[src/rtl/tft43_gram_reader.sv]
// 8080-style read-path master for the 4.3'' TFT panel: command write, bus turnaround, N read strobes.
// Optional macro TFT43_RD_DUMMY_EN inserts one discarded read strobe after the turnaround.
module tft43_gram_reader #(
    parameter int unsigned WR_LOW  = 2,
    parameter int unsigned WR_HIGH = 2,
    parameter int unsigned RD_LOW  = 4,
    parameter int unsigned RD_HIGH = 4
) (
    input  logic        clk,
    input  logic        rst_n,
    input  logic        en,
    input  logic        iStart,
    input  logic [15:0] iCmd,
    input  logic [19:0] iCount,
    input  logic        iReady,
    output logic [15:0] oData,
    output logic        oValid,
    output logic        oBusy,
    output logic        oDone,
    output logic        LCD_CS,
    output logic        LCD_RS,
    output logic        LCD_WR,
    output logic        LCD_RD,
    output logic [15:0] LCD_DATA_O,
    output logic        LCD_DATA_OE,
    input  logic [15:0] LCD_DATA_I
);

    typedef enum logic [2:0] {
        S_IDLE,
        S_CMD_LO,
        S_CMD_HI,
        S_TURN,
        S_RD_LO,
        S_RD_HI,
        S_WAIT_RDY,
        S_FINISH
    } state_t;

    localparam logic [15:0] WL_LAST = 16'(WR_LOW - 1);
    localparam logic [15:0] WH_LAST = 16'(WR_HIGH - 1);
    localparam logic [15:0] RL_LAST = 16'(RD_LOW - 1);
    localparam logic [15:0] RH_LAST = 16'(RD_HIGH - 1);

    state_t      state_q, state_d;
    logic [15:0] cnt_q, cnt_d;
    logic [19:0] rem_q, rem_d;
    logic [15:0] cmd_q, cmd_d;
    logic [15:0] data_q, data_d;
    logic        valid_q, valid_d;
    logic        dummy_q, dummy_d;
    logic        accept;

    always_ff @(posedge clk or negedge rst_n) begin
        if (!rst_n) begin
            state_q <= S_IDLE;
            cnt_q   <= '0;
            rem_q   <= '0;
            cmd_q   <= '0;
            data_q  <= '0;
            valid_q <= 1'b0;
            dummy_q <= 1'b0;
        end else begin
            state_q <= state_d;
            cnt_q   <= cnt_d;
            rem_q   <= rem_d;
            cmd_q   <= cmd_d;
            data_q  <= data_d;
            valid_q <= valid_d;
            dummy_q <= dummy_d;
        end
    end

    always_comb begin
        state_d = state_q;
        cnt_d   = cnt_q + 16'd1;
        rem_d   = rem_q;
        cmd_d   = cmd_q;
        data_d  = data_q;
        valid_d = valid_q;
        dummy_d = dummy_q;
        accept  = valid_q & iReady;

        // rem_d already reflects this cycle's acceptance when the branch decisions below read it
        if (accept) begin
            valid_d = 1'b0;
            if (rem_q != '0) rem_d = rem_q - 20'd1;
        end

        case (state_q)
            S_IDLE: begin
                cnt_d = '0;
                if (en && iStart) begin
                    cmd_d   = iCmd;
                    rem_d   = iCount;
                    state_d = S_CMD_LO;
                end
            end
            S_CMD_LO: begin
                if (cnt_q == WL_LAST) begin
                    cnt_d   = '0;
                    state_d = S_CMD_HI;
                end
            end
            S_CMD_HI: begin
                if (cnt_q == WH_LAST) begin
                    cnt_d   = '0;
                    state_d = S_TURN;
                end
            end
            S_TURN: begin
                cnt_d = '0;
                if (rem_q == '0) begin
                    state_d = S_FINISH;
                end else begin
                    state_d = S_RD_LO;
`ifdef TFT43_RD_DUMMY_EN
                    dummy_d = 1'b1;
`else
                    dummy_d = 1'b0;
`endif
                end
            end
            S_RD_LO: begin
                if (cnt_q == RL_LAST) begin
                    cnt_d   = '0;
                    state_d = S_RD_HI;
                    dummy_d = 1'b0;
                    if (!dummy_q) begin
                        data_d  = LCD_DATA_I;
                        valid_d = 1'b1;
                    end
                end
            end
            S_RD_HI: begin
                if (cnt_q == RH_LAST) begin
                    cnt_d = '0;
                    if (valid_q && !iReady) state_d = S_WAIT_RDY;
                    else if (rem_d == '0)   state_d = S_FINISH;
                    else                    state_d = S_RD_LO;
                end
            end
            S_WAIT_RDY: begin
                cnt_d = '0;
                if (accept) state_d = (rem_d == '0) ? S_FINISH : S_RD_LO;
            end
            S_FINISH: begin
                cnt_d   = '0;
                state_d = S_IDLE;
            end
            default: begin
                cnt_d   = '0;
                state_d = S_IDLE;
            end
        endcase

        // Abort: oData keeps its last value, everything else returns to idle
        if (!en && state_q != S_IDLE) begin
            state_d = S_IDLE;
            cnt_d   = '0;
            valid_d = 1'b0;
            dummy_d = 1'b0;
        end
    end

    always_comb begin
        LCD_CS      = 1'b1;
        LCD_RS      = 1'b1;
        LCD_WR      = 1'b1;
        LCD_RD      = 1'b1;
        LCD_DATA_OE = 1'b0;
        LCD_DATA_O  = '0;
        oBusy       = 1'b0;
        oDone       = 1'b0;
        case (state_q)
            S_CMD_LO: begin
                LCD_CS      = 1'b0;
                LCD_RS      = 1'b0;
                LCD_WR      = 1'b0;
                LCD_DATA_OE = 1'b1;
                LCD_DATA_O  = cmd_q;
                oBusy       = 1'b1;
            end
            S_CMD_HI: begin
                LCD_CS      = 1'b0;
                LCD_RS      = 1'b0;
                LCD_DATA_OE = 1'b1;
                LCD_DATA_O  = cmd_q;
                oBusy       = 1'b1;
            end
            S_TURN, S_RD_HI, S_WAIT_RDY: begin
                LCD_CS = 1'b0;
                oBusy  = 1'b1;
            end
            S_RD_LO: begin
                LCD_CS = 1'b0;
                LCD_RD = 1'b0;
                oBusy  = 1'b1;
            end
            S_FINISH: oDone = 1'b1;
            default: ;
        endcase
    end

    assign oData  = data_q;
    assign oValid = valid_q;

endmodule

[config.mk]
export PLATFORM = ihp-sg13g2
export DESIGN_NAME = tft43_gram_reader
export DESIGN_NICKNAME = d
export VERILOG_FILES = /design/src/rtl/tft43_gram_reader.sv
export SDC_FILE = /design/constraint.sdc
export NUM_CORES = 1
export LEC_CHECK = 0
export BUFFER_PORTS_ARGS = -buffer_cell sg13g2_buf_2
export CAP_MARGIN = 15
export CORE_MARGIN = 18
export CORE_UTILIZATION = 50
export CTS_BUF_LIST = sg13g2_buf_8
export DETAILED_ROUTE_END_ITERATION = 7
export HOLD_SLACK_MARGIN = 0.08
export PLACE_DENSITY = 0.84
export SYNTH_ARGS = -nofsm -noshare
export SYNTH_HDL_FRONTEND = slang
export SYNTH_SLANG_ARGS = --single-unit
[constraint.sdc]
create_clock -name clk -period 2.3 [get_ports clk]
set_clock_uncertainty 0.15 [all_clocks]
set_input_delay 0.23 -clock clk [delete_from_list [all_inputs] [get_ports clk]]
set_output_delay 0.23 -clock clk [all_outputs]
set_load 0.1 [all_outputs]
Word-level counts from Yosys, hierarchy flattened
Cells that the tools add are included.
W data, S select, Z words.
Storage, ports and cells
  register bits: 73
  bits in latches: 0
  RAM bits: 0
  memory bits (read-only): 0
  input port bits: 57
  output and inout bits: 40
  logic and storage cells: 82
  memories kept: 0
Cells by class
  add/subtract/negate cells: 2
  $mul: 0
  divide/modulo/power cells: 0
  magnitude comparators: 0
  equal/unequal tests: 16
  shift-type cells: 0
  muxes and demuxes: 36
  bitwise operators: 2
  reduce and logical (&&, ||, !) cells: 19
Operators with widths (count)
  $mux W20: 4
  $mux W16: 4
  $pmux W16 S3: 1
  $logic_not A20 Y1: 2
  $pmux W3 S8: 1
  $mux W3: 7
  $ne A3 B3 Y1 const B: 7
  $reduce_bool A20 Y1: 1
  $sub A20 B1 Y20 const B: 1
  $add A16 B1 Y16 const B: 1
  $eq A16 B1 Y1 const B: 1
  $eq A16 B2 Y1 const B: 1
  $mux W1: 15
  $eq A3 B3 Y1 const B: 4
  $eq A3 B2 Y1 const B: 2
  $mux W2: 3
  $reduce_and A3 Y1: 2
  $reduce_and A6 Y1: 1
  $reduce_bool A3 Y1: 2
  $reduce_or A6 Y1: 1
  $reduce_or A2 Y1: 2
  $reduce_or A4 Y1: 1
  $eq A3 B1 Y1 const B: 1
  $logic_and A1 B1 Y1: 3
  6 further kinds: 7

Depth between registers and ports, before layout
  depth after elaboration: 9
  mapped depth: 8
  gate-level depth less buffers: 7

Worst setup path after synthesis
Ideal clock, no wire load.
  kind: reg2out
  start point: register state_q[1]
  end point: output port LCD_CS
  arrival: 2.269 ns
  data required time: 1.920 ns
  setup slack: -0.349 ns
  stages on the path, launching flop included: 6
  buffers on the path: 1
  cell sequence: dfrbpq_1 buf_1 nand2_1 nor2_1 nor2_1 inv_1
Between the ends
  cells in the longest elaborated chain, start to end: 3
  elaborated cells between the ends (all ways): 8
  classes of those cells: eq/ne: 6; mux: 1; reduce/logical: 1
RTL lines
  start, declared: RTL line 45  | state_t state_q, state_d;
  start signal, assigned: RTL line 64  | state_q <= state_d;
  $eq A3 B3 Y1, or another cell as far along: RTL line 175  | case (state_q)
  $reduce_or A6 Y1 (no source line) (*)
  $mux W1 (*): RTL line 175
  end, declared: RTL line 20  | output logic LCD_CS,
Every way passes the cells marked *; elsewhere a longest branch is shown, timed or not.

Worst setup path after layout
  start point: register state_q[1]
  end point: output port LCD_DATA_O[11]
Between the ends
  cells in the longest elaborated chain, start to end: 3
  elaborated cells between the ends (all ways): 4
  classes of those cells: eq/ne: 2; mux: 1; reduce/logical: 1
RTL lines
  $eq A3 B2 Y1 or $eq A3 B1 Y1 (tied branches): RTL line 175
  $reduce_or A2 Y1 (no source line) (*)
  $mux W16 (*): RTL line 175
  end, declared: RTL line 24  | output logic [15:0] LCD_DATA_O,
Marks and branches as above.

==> qor.yml <==
drt:
  route.vias.total: 3228
  drt_pass1_iterations: 4
  viasPerCell: 5.88
  drt-metal2-wl_microns: 7500
  ant_nets: 0
  dr_wl_metal4_microns: 388
  dr.max_layer_used: "Metal4"
  totalWireLength_microns: 13500
  wl_metal3_microns: 5650
  wl_per_cell_microns: 24.7
  drc: 0
  drt-initial-drc-count: 185
sta:
  fmax_ghz: 0.553
  slew_violations: 0
  hold_violations: 0
  grt_setup_unrepaired: "no"
  slew_headroom: 0.834
  setup_tns_ps: 0
  drv_fanout: 1
  holdWs_ps: 151
  worst-slew-pin-transition_ps: 417
  finalCritPeriodShare: 0.786
  setup_viol: 0
  fin_crit_ps: 1810
worst_setup_path:
  critPathRequiredTime_ps: 1920
  crit_family: "buffers and inverters"
  crit_chain: "nand2b_1 > a21oi_1 > buf_1 > buf_1 > and2_1 > buf_2"
  cp-start-kind: "flip-flop"
  critPathCaptureType: "primary output"
  slowest_delay_ps: 220
  cp.buffers_inverters: 3
  worstPathArrival_ps: 1430
  cp_max_fo: 7
  crit_slowest_cell: "dfrbpq_1"
  crit_path_frequent_cell: "buf_1"
  rrSetupSlack_ps: 610
  path_class: "flip-flop to primary output"
clocking:
  post-cts-setup-buffer-count: 0
  clock_path_buffers: 2
  numCtsBuffers: 17
  clk_pin_slew_ps: 30
  clkLatencyLatePin_ps: 220
  cts_tree: "built"
  cts.repair.resized: 0
  clockRootBuffer: "buf_8"
  cts.sinks: 72
  cts-htree-levels: 4
layout:
  regArea_sq_um: 3530
  area_delta_synth_final_pct: 34.5
  post-route-util: 0.688
  drive_gt1_frac: 0.226
  multiInputGateArea_sq_um: 2990
  stdcell_area_sq_um: 8980
  nFillCells: 577
  diodes: 0
  finalNetCount: 600
power_and_ir_drop:
  ir_worst_vdd_mv: 11.2
  leakage_uw: 0.331
  total_power_uw: 4990
  powerDensity_nw_per_um2: 555
logic_synthesis:
  synth.avg_cell_area_sq_um: 18.6
  ys_types: 28
  ys_ff_latch: 72
  synth-seq-area-share: 0.528
  postSynthCellCount: 359
  synth_nets: 416
  ys_warn_count: 1
  synth.cell_area_sq_um: 6680
floorplan:
  top_level_ports: 97
  taps: 0
  start_util: 0.511
  die_w_microns: 152
  die_h_microns: 152
  core_sq_um: 13100
  die_area_sq_um: 23000
  row_count: 30
global_route:
  antenna_found_initial: 0
  grt_pass1_vias: 3363
  grt_pass1_wl_microns: 21800
  grt_max_degree: 17
  gr-total-overflow: 0
  track_usage: 0.0815
placement:
  place.gp.congestion: 0.537
  portBuffers: 96
  hpwlAfterDp_microns: 10100
  dpl-instance-area_sq_um: 7660
outcome:
  violations: "fanout limit"
  status: "complete, but fails checks"
flow_run:
  maxCapViolations: 0
worst_hold_path:
  holdCritPathClass: "input pin to flip-flop"
## placed cells by master, fill, tap and decap left out, types with 3 or more instances in the layout
cell type / instances
xnor2_1: 10
nand2_1: 24
nor4_2: 6
a22oi_1: 5
a21oi_1: 13
buf_8: 17
dlygate4sd3_1: 54
and2_1: 19
nor2_1: 32
o21ai_1: 18
inv_1: 17
or2_1: 8
mux2_1: 43
buf_1: 28
and4_1: 3
a21o_1: 5
or4_1: 4
xor2_1: 12
nor3_1: 16
nand2b_1: 8
nand3_1: 9
nand3b_1: 3
or3_1: 4
buf_2: 98
dfrbpq_1: 72
nor4_1: 10
nor2b_1: 6
## final timing paths
kind                             from        endpoint  cells past startpoint
max in group asynchronous       rst_n        cnt_q[5]                      5
setup reg to reg            rem_q[16]       rem_q[12]                      7
hold reg to reg              cmd_q[7]        cmd_q[7]                      1
min in group asynchronous       rst_n        rem_q[9]                      2
hold / removal                 iReady          oValid                      3
setup / recovery           state_q[1]  LCD_DATA_O[11]                      6
## metal layers
| metal | vias to the layer above | global-route usage |
|---|---|---|
| Metal1 | 1685 | - |
| Metal2 | 1478 | 0.216 |
| Metal5 | - | 0 |
| Metal4 | 0 | 0.000593 |
| Metal3 | 65 | 0.121 |
## stage by stage
step | std cells | setup WS (ps)
2_1_floorplan | 359 | 348
3_3_place_gp | 470 | 638
3_5_place_dp | 470 | 570
4_1_cts | 548 | 460
5_1_grt | 549 | 326
6_report | 549 | 492
## cells in the mapped netlist
library cell,n,area share
dfrbpq_1,72,0.53
mux2_1,43,0.12
nor2_1,34,0.037
nand2_1,24,0.026
and2_1,19,0.026
o21ai_1,18,0.024
nor3_1,16,0.022
a21oi_1,13,0.018
buf_1,12,0.013
xor2_1,12,0.026
nor4_1,10,0.016
xnor2_1,10,0.022
inv_1,9,0.0073
nand3_1,9,0.012
nand2b_1,8,0.011
or2_1,8,0.011
nor2b_1,6,0.0082
nor4_2,6,0.020
a21o_1,5,0.0095
a22oi_1,5,0.0081
or3_1,4,0.0076
or4_1,4,0.0087
and4_1,3,0.0065
nand3b_1,3,0.0057
buf_2,2,0.0027
nand4_1,2,0.0033
and3_2,1,0.0019
buf_4,1,0.0022
## state kept, by name, indices dropped and copies added (netlist names)
name     count
rem_q       20
oValid       1
cnt_q       16
oData       16
cmd_q       16
state_q      3
## report_power, final
part	switching, uW	internal (uW)
Sequential	212	2150
Combinational	1160	587
Clock	330	547
Total	1700	3290
## worst min-delay path, stage by stage
cell      delay [ps]
buf_2             70
nand2b_1         110
a21oi_1           90
## area by class of cell
type	count	area share
clock buffers	17	0.0446
clock inverters	8	0.00485
inverters	9	0.00545
multi-input cells	263	0.333
flip-flops and latches	72	0.393
repair buffers	180	0.220
## what timing repair did
item | in CTS | in global routing
endpoints found under the setup margin | 0 | 0
endpoints found under the hold margin | 55 | 2
hold buffers | 53 | 1
## cell families (layout without fill, tap and decap cells)
kind of cell / Yosys count / count (layout) / synth area share
muxes: 43 / 43 / 0.117
and+or+nand+nor: 157 / 157 / 0.222
buffers and inverters: 24 / 214 / 0.0253
DFF: 72 / 72 / 0.528
AOI/OAI and AO/OA: 41 / 41 / 0.0597
xor gates and xnor gates: 22 / 22 / 0.0478
(Power assumes the default switching activity.)
